<file path="src/rtl/mux_rr_pkg.sv">
// mux_rr_pkg: shared definitions for the round-robin mux scheduler.
//   N      : number of requesters / mux inputs
//   SEL_W  : select width, log2(N)
//   state_t: scheduler FSM state encoding
//   onehot : select index -> one-hot grant vector
package mux_rr_pkg;

   localparam int N     = 8;
   localparam int SEL_W = 3;

   typedef enum logic {
      IDLE  = 1'b0,
      GRANT = 1'b1
   } state_t;

   function automatic logic [N-1:0] onehot(input logic [SEL_W-1:0] s);
      logic [N-1:0] v;
      v    = '0;
      v[s] = 1'b1;
      return v;
   endfunction

endpackage

</file>
<file path="src/rtl/rr_pick.sv">
// rr_pick: combinational rotating-priority picker.
//   req  [N-1:0]     : request vector
//   last [SEL_W-1:0] : most recently serviced index (lowest priority)
//   any              : at least one request is set
//   idx  [SEL_W-1:0] : winning index, first set request scanning last+1, last+2, ...
module rr_pick
   import mux_rr_pkg::*;
(
   input  logic [N-1:0]     req,
   input  logic [SEL_W-1:0] last,
   output logic             any,
   output logic [SEL_W-1:0] idx
);

   logic [SEL_W-1:0] cand;

   // Walk from the farthest candidate (last itself) to the nearest (last+1)
   // so the nearest set request is the one left standing in idx.
   always_comb begin
      any  = 1'b0;
      idx  = '0;
      cand = '0;
      for (int i = N; i >= 1; i--) begin
         cand = last + SEL_W'(i);
         if (req[cand]) begin
            any = 1'b1;
            idx = cand;
         end
      end
   end

endmodule

</file>
<file path="src/rtl/mux_rr_sched.sv">
// mux_rr_sched: round-robin scheduler driving the select of an 8:1 single-bit mux.
//   clk      : system clock, rising edge
//   rst      : synchronous active-high reset
//   req      : level-sensitive request per requester
//   d        : data bit per requester (mux inputs)
//   sel      : registered mux select (index of granted requester)
//   gnt      : registered one-hot grant, zero when idle
//   valid    : registered, high while a grant is active
//   y        : d[sel] while valid, else 0
//   state    : FSM state (debug visibility)
//   hold_cnt : cycles already spent in the current tenure (debug visibility)
//
// Handshake: req[i] is held high for as long as requester i wants service;
// the requester owns the mux on every cycle where gnt[i]/valid are high, and
// loses it at the edge after it drops req[i] or after MAX_HOLD granted cycles.
module mux_rr_sched
   import mux_rr_pkg::*;
#(
   parameter int MAX_HOLD = 4
) (
   input  logic             clk,
   input  logic             rst,
   input  logic [N-1:0]     req,
   input  logic [N-1:0]     d,
   output logic [SEL_W-1:0] sel,
   output logic [N-1:0]     gnt,
   output logic             valid,
   output logic             y,
   output state_t           state,
   output logic [3:0]       hold_cnt
);

   localparam logic [3:0] HOLD_LAST = 4'(MAX_HOLD - 1);

   logic [SEL_W-1:0] last;
   logic [SEL_W-1:0] pick_last;
   logic             pick_any;
   logic [SEL_W-1:0] pick_idx;
   logic             rel;

   state_t           state_n;
   logic [3:0]       hold_n;
   logic [SEL_W-1:0] last_n;
   logic [SEL_W-1:0] sel_n;
   logic [N-1:0]     gnt_n;
   logic             valid_n;

   // On release the outgoing holder becomes the pointer immediately, so the
   // re-pick in the same cycle already treats it as lowest priority.
   always_comb begin
      rel       = (state == GRANT) && (!req[sel] || (hold_cnt == HOLD_LAST));
      pick_last = rel ? sel : last;
   end

   rr_pick u_pick (
      .req  (req),
      .last (pick_last),
      .any  (pick_any),
      .idx  (pick_idx)
   );

   // State register
   always_ff @(posedge clk) begin
      if (rst) begin
         state    <= IDLE;
         hold_cnt <= '0;
         last     <= SEL_W'(N - 1);
         sel      <= '0;
         gnt      <= '0;
         valid    <= 1'b0;
      end else begin
         state    <= state_n;
         hold_cnt <= hold_n;
         last     <= last_n;
         sel      <= sel_n;
         gnt      <= gnt_n;
         valid    <= valid_n;
      end
   end

   // Next-state logic
   always_comb begin
      state_n = state;
      hold_n  = hold_cnt;
      last_n  = last;
      sel_n   = sel;
      gnt_n   = gnt;
      valid_n = valid;
      case (state)
         IDLE: begin
            if (pick_any) begin
               state_n = GRANT;
               sel_n   = pick_idx;
               gnt_n   = onehot(pick_idx);
               valid_n = 1'b1;
               hold_n  = '0;
            end
         end
         GRANT: begin
            if (!rel) begin
               hold_n = hold_cnt + 4'd1;
            end else begin
               last_n = sel;
               hold_n = '0;
               if (pick_any) begin
                  sel_n = pick_idx;
                  gnt_n = onehot(pick_idx);
               end else begin
                  // sel keeps its last value while idle
                  state_n = IDLE;
                  gnt_n   = '0;
                  valid_n = 1'b0;
               end
            end
         end
         default: begin
            state_n = IDLE;
            gnt_n   = '0;
            valid_n = 1'b0;
         end
      endcase
   end

   // Output logic
   always_comb begin
      y = valid ? d[sel] : 1'b0;
   end

endmodule

</file>
<file path="config.mk">
export PLATFORM = ihp-sg13g2
export DESIGN_NAME = mux_rr_sched
export DESIGN_NICKNAME = d
export VERILOG_FILES = /design/src/rtl/mux_rr_pkg.sv /design/src/rtl/rr_pick.sv /design/src/rtl/mux_rr_sched.sv
export SDC_FILE = /design/constraint.sdc
export NUM_CORES = 1
export LEC_CHECK = 0
export BUFFER_PORTS_ARGS = -buffer_cell sg13g2_buf_2
export CAP_MARGIN = 20
export CORE_ASPECT_RATIO = 0.5
export CORE_MARGIN = 18
export CORE_UTILIZATION = 55
export CTS_CLUSTER_SIZE = 4
export DETAILED_ROUTE_END_ITERATION = 16
export GPL_ROUTABILITY_DRIVEN = 0
export HOLD_SLACK_MARGIN = 0.08
export PLACE_DENSITY = 0.9
export SLEW_MARGIN = 10
export SYNTH_ARGS = -nofsm -noshare
export SYNTH_HDL_FRONTEND = slang
export SYNTH_HIERARCHICAL = 1
export SYNTH_SLANG_ARGS = --single-unit
</file>
<file path="constraint.sdc">
create_clock -name clk -period 2.6 [get_ports clk]
set_clock_uncertainty 0.2 [all_clocks]
set_input_delay 0.39 -clock clk [delete_from_list [all_inputs] [get_ports clk]]
set_output_delay 0.39 -clock clk [all_outputs]
set_load 0.05 [all_outputs]
</file>
After elaboration in Yosys (flattened, before gate mapping)
Index checks and enable logic that the tools add are counted.

operators by class
  equal/unequal tests = 4
  add/subtract/negate cells = 8
  multiplexer cells = 57
  reduce and logical (&&, ||, !) cells = 6
  bitwise operators = 1
  order comparisons = 11

operators with widths
  cell                                                                   number
  3-bit by 4-bit < comparator with 1-bit output, second input constant   10
  3-bit two-way mux                                                      11
  1-bit binary-select mux with 3-bit select                              10
  1-bit two-way mux                                                      25
  8-bit two-way mux                                                      3
  8-bit one-hot mux with 2 select lines                                  1
  3-bit adder, second input constant                                     4
  4-bit two-way mux                                                      2
  4-bit one-hot mux with 2 select lines                                  1
  3-bit by 2-bit adder with 3-bit output, second input constant          2
  3-bit one-hot mux with 2 select lines                                  1
  4-bit by 1-bit adder with 4-bit output, second input constant          1
  4-bit by 2-bit == test with 1-bit output, second input constant        1
  2-bit != test, second input constant                                   2
  1-bit one-hot mux with 2 select lines                                  2
  3-bit by 1-bit adder with 3-bit output, second input constant          1
  1-bit demux with 3-bit select                                          1
  3-bit by 1-bit >= comparator with 1-bit output, second input constant  1
  3-bit AND reduction                                                    1
  1-bit logical AND                                                      2
  2-bit by 1-bit != test with 1-bit output, second input constant        1
  2-bit AND reduction                                                    1
  1-bit zero test                                                        1
  1-bit logical OR                                                       1
  1-bit NOT                                                              1

word-level totals
  bits of input ports = 18
  output and inout port bits = 18
  bits in registers = 20
  word-level logic and storage cells = 93

Logic depth before layout (Yosys ltp)
Gate-level depths: netlist of the first run.

  depth after elaboration = 23
  depth in mapped cells = 19
  gate-level depth less buffers = 15

Hierarchy
Netlist of the first run, hierarchy kept.

modules (own cells, without submodules)
  module        area each (sq um)  sequential area each (sq um)  times used  cells an instance
  mux_rr_sched  2331.5             979.8                         1           133
  rr_pick       2035.5             0.0                           1           161

Worst setup path before layout of the first run
OpenSTA, ideal clock, no wires.

  path kind = flip-flop to flip-flop
  from = register sel[0]
  to = register gnt[1]
  path buffers = 4
  setup slack = -273 ps
  arrival time = 2554 ps
  clock period less this slack = 2873 ps
  data required time = 2281 ps
  cell stages (with the launch flop) = 18
  library setup time = 119 ps
  cells stage by stage = dfrbpq_1 > buf_16 > mux2_1 > nor3_2 > a221oi_1 > buf_8 > a21oi_2 > mux2_1 > buf_16 > buf_16 > mux4_1 > nand2_2 > nand3_1 > nor3_1 > nand3_1 > nor2_1 > a21oi_2 > mux2_1

between the ends
  elaborated cells between the ends (all ways) = 57
  those cells by class = add/sub: 7; order compare: 2; eq/ne: 2; mux: 41; reduce/logical: 5

RTL lines
  item                                                                                   RTL line                      text
  start, declared                                                                        mux_rr_sched.sv:25            output logic [SEL_W-1:0] sel,
  start signal, assigned                                                                 mux_rr_sched.sv:75            sel <= sel_n;
  1-bit binary-select mux with 3-bit select *                                            mux_rr_sched.sv:51            rel = (state == GRANT) && (!req[sel] || (hold_cnt == HOLD_LAST));
  1-bit two-way mux (implied by the code) *                                              mux_rr_sched.sv:51
  1-bit zero test *                                                                      mux_rr_sched.sv:51
  1-bit logical OR *                                                                     mux_rr_sched.sv:51
  1-bit logical AND *                                                                    mux_rr_sched.sv:51
  3-bit two-way mux *                                                                    -
  named net pick_last[2]                                                                 mux_rr_sched.sv:36            logic [SEL_W-1:0] pick_last;
  3-bit adder / 1-bit binary-select mux with 3-bit select (equally long branches)        rr_pick.sv:24, rr_pick.sv:25
  1-bit binary-select mux with 3-bit select / 1-bit two-way mux (equally long branches)  rr_pick.sv:25                 if (req[cand]) begin
  1-bit two-way mux (implied by the code)                                                rr_pick.sv:25
  1-bit two-way mux (6 in series)                                                        rr_pick.sv:25
  1-bit two-way mux *                                                                    rr_pick.sv:25
  named net pick_any                                                                     mux_rr_sched.sv:37            logic pick_any;
  8-bit two-way mux                                                                      mux_rr_sched.sv:105           if (pick_any) begin
  8-bit two-way mux                                                                      mux_rr_sched.sv:100           if (!rel) begin
  8-bit one-hot mux with 2 select lines                                                  mux_rr_sched.sv:89            case (state)
  end signal, assigned                                                                   mux_rr_sched.sv:76            gnt <= gnt_n;
  end, declared                                                                          mux_rr_sched.sv:26            output logic [N-1:0] gnt,

Mark *: on every way through the listed nets, which the timed path passes. The rest lies on a longest branch. The select of a mux whose other input is x is not followed.
A chain may end at the register's enable or synchronous reset.

Worst setup path after layout of the first run
  from = register sel[0]
  to = register gnt[1]

between the ends
  longest elaborated chain between the ends = 23
  elaborated cells between the ends (all ways) = 57
  those cells by class = add/sub: 7; order compare: 2; eq/ne: 2; mux: 41; reduce/logical: 5

RTL lines
  item                                                                                                                                          RTL line                      text
  1-bit binary-select mux with 3-bit select                                                                                                     mux_rr_sched.sv:51
  1-bit two-way mux (implied by the code)                                                                                                       mux_rr_sched.sv:51
  1-bit zero test                                                                                                                               mux_rr_sched.sv:51
  1-bit logical OR                                                                                                                              mux_rr_sched.sv:51
  1-bit logical AND                                                                                                                             mux_rr_sched.sv:51
  3-bit two-way mux *                                                                                                                           -
  named net pick_last[0]                                                                                                                        mux_rr_sched.sv:36
  3-bit adder / 1-bit binary-select mux with 3-bit select (equally long branches)                                                               rr_pick.sv:24, rr_pick.sv:25
  [... 9 more ...]                                                                                                                              -
  named net pick_idx[2]                                                                                                                         mux_rr_sched.sv:38            logic [SEL_W-1:0] pick_idx;
  3-bit by 4-bit < comparator with 1-bit output (implied by the code) / 3-bit by 1-bit >= comparator with 1-bit output (equally long branches)  mux_rr_pkg.sv:19              v[s] = 1'b1;
  1-bit logical AND (implied by the code)                                                                                                       mux_rr_pkg.sv:19
  1-bit two-way mux (implied by the code)                                                                                                       mux_rr_pkg.sv:19
  1-bit demux with 3-bit select *                                                                                                               mux_rr_pkg.sv:19
  8-bit two-way mux                                                                                                                             mux_rr_sched.sv:105
  8-bit two-way mux                                                                                                                             mux_rr_sched.sv:100
  8-bit one-hot mux with 2 select lines *                                                                                                       mux_rr_sched.sv:89

Marks and branches as above.

==> results of run 1 <==
layer usage:
metal	routed length [um]	track usage, %	vias to the layer above
Metal3	6790	15.3	620
Metal5	190	0	-
Metal2	7050	33.5	1703
Metal1	-	-	1440
Metal4	4510	5.02	62
flip-flops by register name, summed over array words and instances (netlist names):
name      count
gnt           8
hold_cnt      4
last          3
sel           3
state         1
valid         1
cell usage after synthesis:
master,n,area share [%]
a21oi_1,16,3.3
xnor2_1,1,0.33
buf_1,7,1.2
xor2_1,1,0.33
a21o_1,5,1.5
nand2b_1,5,1.0
nand3_1,8,1.7
a22oi_1,8,2.0
buf_8,3,1.6
buf_16,4,4.2
nor3_2,3,1.1
or4_1,2,0.66
inv_1,12,1.5
buf_2,9,1.9
and3_1,2,0.58
or2_1,7,1.5
a221oi_1,8,2.7
nor2b_1,25,5.2
nand2_2,1,0.25
mux2_1,34,14
or3_1,1,0.29
nand2_1,19,3.2
tiehi,1,0.17
nand3b_1,1,0.29
o21ai_1,17,3.5
nand4_1,4,1.0
dfrbpq_1,20,22
and2_1,7,1.5
nor2_1,29,4.8
mux4_1,13,11
nor3_1,11,2.3
a21oi_2,3,1.0
nor4_1,7,1.7
what timing repair did:
| item | in CTS | in global routing |
|---|---|---|
| setup buffers | 15 | 25 |
| endpoints found under the hold margin | 0 | 0 |
| endpoints found under the setup margin | 17 | 17 |
| cloned | 0 | 0 |
| resized for setup | 18 | 30 |
| pin swaps | 18 | 21 |
how the worst min path moves through the flow:
stage,startpoint,endpoint,slack (ns),cells after the start
floorplan,last[0],last[0],0.17,2
global placement,valid,valid,0.09,2
detailed placement,valid,valid,0.15,2
CTS,valid,valid,0.16,2
global route,valid,valid,0.16,2
finish,valid,valid,0.15,2
worst reg2reg max path, stage delays in order (launching register included):
cell and delay (ns):
dfrbpq_2 0.25, buf_1 0.10, a21oi_1 0.09, a221oi_1 0.32, a21oi_2 0.19, mux2_2 0.24
buf_8 0.10, buf_8 0.07, and2_2 0.12, buf_1 0.08, a221oi_1 0.13, a221oi_1 0.25
or3_1 0.14, nand4_1 0.16, buf_4 0.14, buf_1 0.11, nor4_2 0.17, mux2_1 0.19
logic make-up (layout without fill, tap and decap cells):
family / count (synthesis) / after routing / share of synthesized area [%]
AO/OA/AOI/OAI: 57 / 57 / 14.0
XOR/XNOR: 2 / 2 / 0.665
buffers and inverters: 35 / 201 / 10.3
flip-flops: 20 / 20 / 22.4
multiplexers: 47 / 47 / 25.5
other: 1 / 20 / 0.166
AND/OR/NAND/NOR: 132 / 132 / 27.0
power by group:
group	switching (mW)	internal, mW	total [mW]
clock	0.0965	0.0842	0.181
sequential	0.0388	0.495	0.534
combinational	1.63	1.46	3.09
total	1.77	2.04	3.81
metrics by stage:
step                      std cells  hold WS [ns]  TNS (ns)  worst slack [ns]
after floorplan                 313         0.171     -1.49            -0.173
after global placement          436        0.0933     -2.32            -0.205
after detailed placement        436         0.149     -5.58            -0.413
after CTS                       455         0.156     -1.94            -0.169
after global routing            479         0.164     -9.07            -0.662
final                           479         0.153     -7.68            -0.554
area by class of cell:
| type | instances | area share [%] |
|---|---|---|
| multi-input combinational | 238 | 51.0 |
| timing repair buffer | 181 | 27.7 |
| sequential | 20 | 16.1 |
| tie | 20 | 2.37 |
| clock buffer | 8 | 1.54 |
| inverter | 12 | 1.25 |
==> flow_summary.yaml, run 1 <==
detailed_routing:
  postRouteAntennaNets: 0
  drc_errors: 0
  routed_wl_um: 18500
  first_iter_violations: 619
  dr.pass1.iters: 7
  dr_total_vias: 3825
  wl_per_cell_um: 38.7
  viasPerCell: 7.99
critical_path:
  endpoint_kind: "flop"
  crit_fanout: 7
  critPathTopFamily: "compound AO/OA/AOI/OAI gates"
  crit_chain: "buf_1, a21oi_1, a221oi_1, a21oi_2, mux2_2, buf_8, buf_8, and2_2, buf_1, a221oi_1, a221oi_1, or3_1, nand4_1, buf_4, buf_1, nor4_2, mux2_1"
  r2r_end: "gnt[1]"
  worstRegToRegCells: 17
  endpoint: "gnt[1]"
  worstSetupStartpoint: "sel[0]"
  path_class: "reg2reg"
  required_ns: 2.48
  cp-start-kind: "flop"
  critPathBufInv: 6
  critPathArrivalTime_ns: 3.03
  slowest_stage: "a221oi_1"
  reg2reg_from: "sel[0]"
  cp_num_cells: 17
  r2r_setup_slack_ns: -0.55
  cp_slowest_stage_delay_ns: 0.31
timing:
  worst_slack_ns: -0.554
  fin_crit_ns: 3.15
  hold_viol: 0
  setup_violations: 17
  relSlewSlack_pct: 86.2
  drv_slew: 0
  grt_setup_unrepaired: "yes"
  timing.fmax_mhz: 317
  fin_crit_sh_pct: 121
  drv_fanout: 0
  worstMarginPinSlew_ns: 0.345
floorplan:
  die_x_um: 162
  die_height_um: 99.0
  start_util_pct: 57.4
  tapCellCount: 0
  fp.coreArea_sq_um: 7610
  die_area_sq_um: 16000
  io_pins: 36
  rows: 16
run_status:
  outcome: "finished, violations left"
  violations: "setup timing"
global_route:
  grt_pass1_vias: 3216
  overflow: 0
  grt_pass1_wl_um: 22600
  grt_max_degree: 9
  grt.total_usage_pct: 12.6
  antenna_found_initial: 0
layout:
  fillCellCount: 202
  finalCoreUtilization_pct: 80.4
  final_common_cell: "buf_1"
  layout_common_cells: "buf_1 (118), buf_2 (49), mux2_1 (30)"
  layout-drive-gt1-share_pct: 25.3
  multi_input_area_sq_um: 3120
  layout-area-overhead-vs-synth_pct: 40.0
  num-nets-final: 496
  diodes: 0
  register_area_sq_um: 983
  final_cell_area_sq_um: 6110
clock_network:
  clockBufferDepth: 2
  h-tree-depth: 2
  clock_latency_ns: 0.21
  path_clk_slew_ns: 0.06
  holdBufCountCts: 0
  cts_sinks: 20
  cts_buffers: 5
  cts_tree: "done"
  root_buffer: "buf_4"
yosys:
  avgSynthCellArea_sq_um: 14.9
  yosysSeqAreaShare_pct: 22.4
  syn_inst: 294
  yosysWarningCount: 4
  synthesis.area_sq_um: 4370
  synth_cell_types: 33
  yosys_register_bits: 20
power_and_ir_drop:
  finalPower_mw: 3.81
  power.density_nw_per_um2: 622
  ir_worst_vdd_uv: 10200
  leakagePower_nw: 164
job:
  max_cap_viol_count: 0
placement:
  dpl_cell_area_sq_um: 5470
  dp_hpwl_um: 10000
  numPortBuffers: 35
min_path:
  holdCritPathClass: "reg2reg"
Power figures use the tool's default switching activity.
==> inputs of run 2 (changes only) <==
--- a/config.mk
+++ b/config.mk
@@ -5,16 +5,16 @@
 export SDC_FILE = /design/constraint.sdc
 export NUM_CORES = 1
 export LEC_CHECK = 0
+export ABC_AREA = 1
 export BUFFER_PORTS_ARGS = -buffer_cell sg13g2_buf_2
 export CAP_MARGIN = 20
-export CORE_ASPECT_RATIO = 0.5
 export CORE_MARGIN = 18
-export CORE_UTILIZATION = 55
+export CORE_UTILIZATION = 53
 export CTS_CLUSTER_SIZE = 4
 export DETAILED_ROUTE_END_ITERATION = 16
 export GPL_ROUTABILITY_DRIVEN = 0
 export HOLD_SLACK_MARGIN = 0.08
-export PLACE_DENSITY = 0.9
+export PLACE_DENSITY = 0.89
 export SLEW_MARGIN = 10
 export SYNTH_ARGS = -nofsm -noshare
 export SYNTH_HDL_FRONTEND = slang
==> run 2 against run 1 <==
- the run still ends with setup timing unresolved
- hold slack worse by 0.035 ns
- critical path depth grew 14
- worst setup slack better by 0.38 ns
- critical path type is now in2reg
- largest cell class unchanged
==> flow_summary.yaml, run 2 <==
clock_network:
  cts_buffers: 5
  cts_tree: "done"
  holdBufCountCts: 0
  h-tree-depth: 2
  clock_latency_ns: 0.19
  path_clk_slew_ns: 0.05
  clockBufferDepth: 2
  root_buffer: "buf_4"
  cts_sinks: 20
timing:
  whs_ns: 0.117
  timing.fmax_mhz: 360
  drv_slew: 0
  fin_crit_ns: 2.78
  worstMarginPinSlew_ns: 0.288
  grt_setup_unrepaired: "yes"
  relSlewSlack_pct: 88.5
  setup_violations: 16
  hold_viol: 0
  drv_fanout: 0
  fin_crit_sh_pct: 107
  worst_slack_ns: -0.176
global_route:
  antenna_found_initial: 0
  overflow: 0
  grt.total_usage_pct: 8.07
  grt_pass1_vias: 2282
  grt_pass1_wl_um: 13000
  grt_max_degree: 9
layout:
  layout_common_cells: "buf_1 (79), nand2_1 (71), nand3_1 (51)"
  largest_reg_flops: 8
  num-nets-final: 485
  diodes: 0
  largest_register: "gnt"
  largestRegisters: "gnt (8), hold_cnt (4)"
  fillCellCount: 271
  layout-drive-gt1-share_pct: 27.1
  layout-area-overhead-vs-synth_pct: 40.0
  final_common_cell: "buf_1"
min_path:
  min_to: "hold_cnt[1]"
  holdCritPathClass: "reg2reg"
  min_from: "hold_cnt[1]"
  holdPathStages: 2
detailed_routing:
  first_iter_violations: 260
  viasPerCell: 5.65
  postRouteAntennaNets: 0
  drc_errors: 0
  wl_per_cell_um: 19.3
  dr.pass1.iters: 4
  routed_wl_um: 9010
  dr_total_vias: 2642
yosys:
  synth_top_area_share_pct: 27.7
  synthTopCellsByCount: "nand2_1 (91), nand3_1 (51), inv_1 (38), a21oi_1 (21), nor2_1 (21)"
  yosysWarningCount: 4
  avgSynthCellArea_sq_um: 11.0
  yosysSeqAreaShare_pct: 27.7
  syn_inst: 320
  synthesis.area_sq_um: 3530
  synth_most_common_cell: "nand2_1"
  synthSimpleGateAreaFrac_pct: 47.3
  synth_comb_area_leader: "simple AND/OR/NAND/NOR gates"
  yosys_register_bits: 20
  ys.flop_type: "dfrbpq_1"
  synth_area_leaders: "dfrbpq_1 (28%), nand2_1 (19%), nand3_1 (13%)"
  yosysTopAreaCell: "dfrbpq_1"
  synthXorXnorAreaFrac_pct: 2.05
  synth_cell_types: 30
  synth_compound_area_share_pct: 10.8
  synth_mux_area_share_pct: 0.514
placement:
  numPortBuffers: 35
  dp_hpwl_um: 6470
critical_path:
  slowest_stage: "xor2_1"
  critPathBufInv: 7
  worst_path_most_repeated_cell: "nand2_2"
  reg2reg_from: "sel[0]"
  required_ns: 2.47
  cp_num_cells: 31
  critPathTopFamily: "simple AND/OR/NAND/NOR gates"
  cp-start-kind: "primary input"
  cp_slowest_stage_delay_ns: 0.13
  endpoint_kind: "flop"
  r2r_end: "gnt[4]"
  path_class: "in2reg"
  worstRegToRegCells: 32
  r2r_setup_slack_ns: -0.16
  crit_fanout: 6
  critPathArrivalTime_ns: 2.64
job:
  max_cap_viol_count: 0
floorplan:
  die_height_um: 118
  rows: 21
  die_x_um: 118
  tapCellCount: 0
  io_pins: 36
  fp.coreArea_sq_um: 6440
  start_util_pct: 54.9
  die_area_sq_um: 13800
run_status:
  outcome: "finished, violations left"
  violations: "setup timing"
==> run 2: worst max-delay path by stage <==
stage | start | endpoint
floorplan | req[5] | gnt[3]
global placement | req[5] | gnt[1]
detailed placement | req[5] | gnt[1]
CTS | sel[0] | gnt[1]
global route | sel[0] | gnt[6]
finish | req[5] | gnt[4]
==> run 2: logic make-up after synthesis <==
logic type | after synthesis
simple gates | 201
flops | 20
compound gates | 40
xor+xnor | 5
mux | 1
buf+inv | 52
other cells | 1
==> run 2: cell type report <==
class	instances	area, sq um	area share, %
multi-input cells	247	2300	46.5
inverters	44	294	5.94
flip-flops and latches	20	985	19.9
repair buffers	129	1120	22.8
clock buffers	8	94.3	1.91
tie cells	20	145	2.94
==> run 2: tightest hold or removal path, stage by stage (launching register included) <==
cell and delay (ns):
dfrbpq_2 0.20, nand2_2 0.04, a21oi_2 0.04
==> run 2: what timing repair did <==
action	in CTS	in global routing
setup buffers	4	15
resized for setup	7	45
endpoints found under the setup margin	16	17
pin swaps	2	30
==> run 2: metrics by stage <==
stage / area (sq um) / util, % / setup slack, ns / TNS (ns) / instances
6_report: 4940 / 76.8 / -0.176 / -1.74 / 468
5_1_grt: 4940 / 76.8 / -0.345 / -4.54 / 468
4_1_cts: 4660 / 72.3 / -0.00286 / -0.00286 / 455
3_5_place_dp: 4500 / 69.9 / -0.243 / -3.26 / 443
3_3_place_gp: 4500 / 69.9 / -0.124 / -1.24 / 443
2_1_floorplan: 3740 / - / 0.0109 / 0 / 339
==> run 2: routing by layer <==
metal   wire (um)  track usage, %
Metal2       4760            22.8
Metal3       3320            10.9
Metal4        935           0.207
Metal5          0               0
Power of run 2 is left out: the tool's default activity adds up to more than one toggle a clock period on the data nets, which glitch-free logic cannot reach.
==> inputs of run 3 (changes only) <==
--- a/config.mk
+++ b/config.mk
@@ -8,15 +8,17 @@
 export ABC_AREA = 1
 export BUFFER_PORTS_ARGS = -buffer_cell sg13g2_buf_2
 export CAP_MARGIN = 20
+export CORE_ASPECT_RATIO = 0.5
 export CORE_MARGIN = 18
-export CORE_UTILIZATION = 53
+export CORE_UTILIZATION = 45
 export CTS_CLUSTER_SIZE = 4
 export DETAILED_ROUTE_END_ITERATION = 16
 export GPL_ROUTABILITY_DRIVEN = 0
 export HOLD_SLACK_MARGIN = 0.08
-export PLACE_DENSITY = 0.89
+export PLACE_DENSITY = 0.79
 export SLEW_MARGIN = 10
 export SYNTH_ARGS = -nofsm -noshare
 export SYNTH_HDL_FRONTEND = slang
 export SYNTH_HIERARCHICAL = 1
 export SYNTH_SLANG_ARGS = --single-unit
+export TNS_END_PERCENT = 50
==> constraint.sdc (replaced) <==
create_clock -name clk -period 2.33 [get_ports clk]
set_clock_uncertainty 0.2 [all_clocks]
set_input_delay 0.3495 -clock clk [delete_from_list [all_inputs] [get_ports clk]]
set_output_delay 0.3495 -clock clk [all_outputs]
set_load 0.05 [all_outputs]
==> run 3 against run 2 <==
- the run still ends with setup timing unresolved
- count of clock-buffer cells in the layout fell by 1
- critical endpoint is now gnt[7]
- highest routed layer unchanged
- sequential share of layout area is 0.67 points lower
- critical path depth shrank 6
- cell count rose by 7.1%
- sequential cell count is the same
- non-clock buffer count up 34
==> flow_summary.yaml, run 3 (same netlist as run 2, synthesis figures left out) <==
floorplan:
  start_util_pct: 46.8
  rows: 16
  tapCellCount: 0
  die_area_sq_um: 15900
  die_x_um: 161
  die_height_um: 98.7
  io_pins: 36
  fp.coreArea_sq_um: 7550
timing:
  hold_viol: 0
  fin_crit_sh_pct: 123
  grt_setup_unrepaired: "yes"
  drv_fanout: 0
  worstMarginPinSlew_ns: 0.221
  fin_crit_ns: 2.87
  drv_slew: 0
  finalSetupTns_ns: -6.85
  setup_violations: 17
  timing.fmax_mhz: 348
  worst_slack_ns: -0.540
  relSlewSlack_pct: 91.2
clock_network:
  h-tree-depth: 2
  clock_latency_ns: 0.19
  cts_tree: "done"
  cts_sinks: 20
  cts_buffers: 5
  root_buffer: "buf_4"
  clockBufferDepth: 2
  path_clk_slew_ns: 0.04
layout:
  layout_common_cells: "buf_1 (116), nand2_1 (79), nand3_1 (51)"
  largestRegisters: "gnt (8), hold_cnt (4)"
  largest_reg_flops: 8
  layout-area-overhead-vs-synth_pct: 45.1
  num-nets-final: 519
  layout-drive-gt1-share_pct: 23.0
  largest_register: "gnt"
  diodes: 0
  final_common_cell: "buf_1"
detailed_routing:
  wl_metal2_um: 5040
  dr.pass1.iters: 5
  dr_total_vias: 2757
  wl_metal3_um: 3470
  routed-wl-metal4_um: 1040
  wl_per_cell_um: 19.1
  first_iter_violations: 250
  drc_errors: 0
  postRouteAntennaNets: 0
  routed_wl_um: 9550
  viasPerCell: 5.50
global_route:
  grt_pass1_wl_um: 15000
  grt.total_usage_pct: 8.12
  antenna_found_initial: 0
  overflow: 0
  grt_pass1_vias: 2522
  grt_max_degree: 9
job:
  max_cap_viol_count: 0
critical_path:
  required_ns: 2.20
  endpoint_kind: "flop"
  cp-start-kind: "flop"
  path_class: "reg2reg"
  critPathArrivalTime_ns: 2.74
  crit_fanout: 8
run_status:
  outcome: "finished, violations left"
  violations: "setup timing"
placement:
  dp_hpwl_um: 6600
  numPortBuffers: 35
min_path:
  holdCritPathClass: "in2reg"
## run 3: per-stage QoR
stage / cells / cell area (sq um) / worst slack [ns] / hold slack, ns / utilization, %
final: 501 / 5130 / -0.540 / 0.102 / 67.9
after global routing: 501 / 5130 / -0.768 / 0.0937 / 67.9
after CTS: 486 / 5000 / -0.260 / 0.0971 / 66.2
after detailed placement: 445 / 4550 / -0.504 / 0.162 / 60.3
after global placement: 445 / 4550 / -0.409 / 0.149 / 60.3
after floorplan: 339 / 3770 / -0.216 / 0.0874 / -
## run 3: timing repair
action,in CTS,in global routing
endpoints found under the setup margin,17,17
hold buffers,0,0
pin swaps,23,17
setup buffers,34,16
hold endpoints to repair,0,0
gates resized for setup,21,4
## run 3: final timing paths
path / slack, ns / start / end / cells past startpoint
worst min register to register: 0.18 / valid / valid / 2
worst min-delay path: 0.10 / rst / hold_cnt[3] / 2
worst max-delay path: -0.54 / sel[0] / gnt[7] / 25
worst max register to register: -0.54 / sel[0] / gnt[7] / 25
## run 3: worst max-delay path, cell delays in order, from the launching register on
cell and delay [ns]:
dfrbpq_2 0.27, a21oi_1 0.11, o21ai_1 0.06, nand3_1 0.14, nand2_2 0.09, nand2_2 0.07
buf_8 0.09, nand2_2 0.04, nand2_2 0.12, xnor2_1 0.15, buf_2 0.14, nand2_1 0.06
nand2_1 0.06, nor2_1 0.06, nor2_2 0.09, a21oi_1 0.09, o21ai_1 0.17, a21oi_2 0.11
o21ai_1 0.15, inv_1 0.08, a21oi_2 0.10, buf_1 0.09, nand3_1 0.06, nand3_1 0.05
nand2_1 0.05, nor2b_1 0.05
## run 3: routing by layer
metal   vias up  part of all wire (%)  global-route usage (%)
Metal1     1378                     -                       -
Metal2     1196                    53                    23.3
Metal3      183                    36                    10.6
Metal4        0                    11                   0.544
Metal5        -                     0                       0
## run 3: final cells by class
type,instances,area [sq um]
flip-flops and latches,20,987
clock buffers,7,87.1
repair buffers,163,1350
fillers,386,2420
inverters,44,303
tie cells,20,145
multi-input cells,247,2250
Power of run 3 is left out for the same reason.
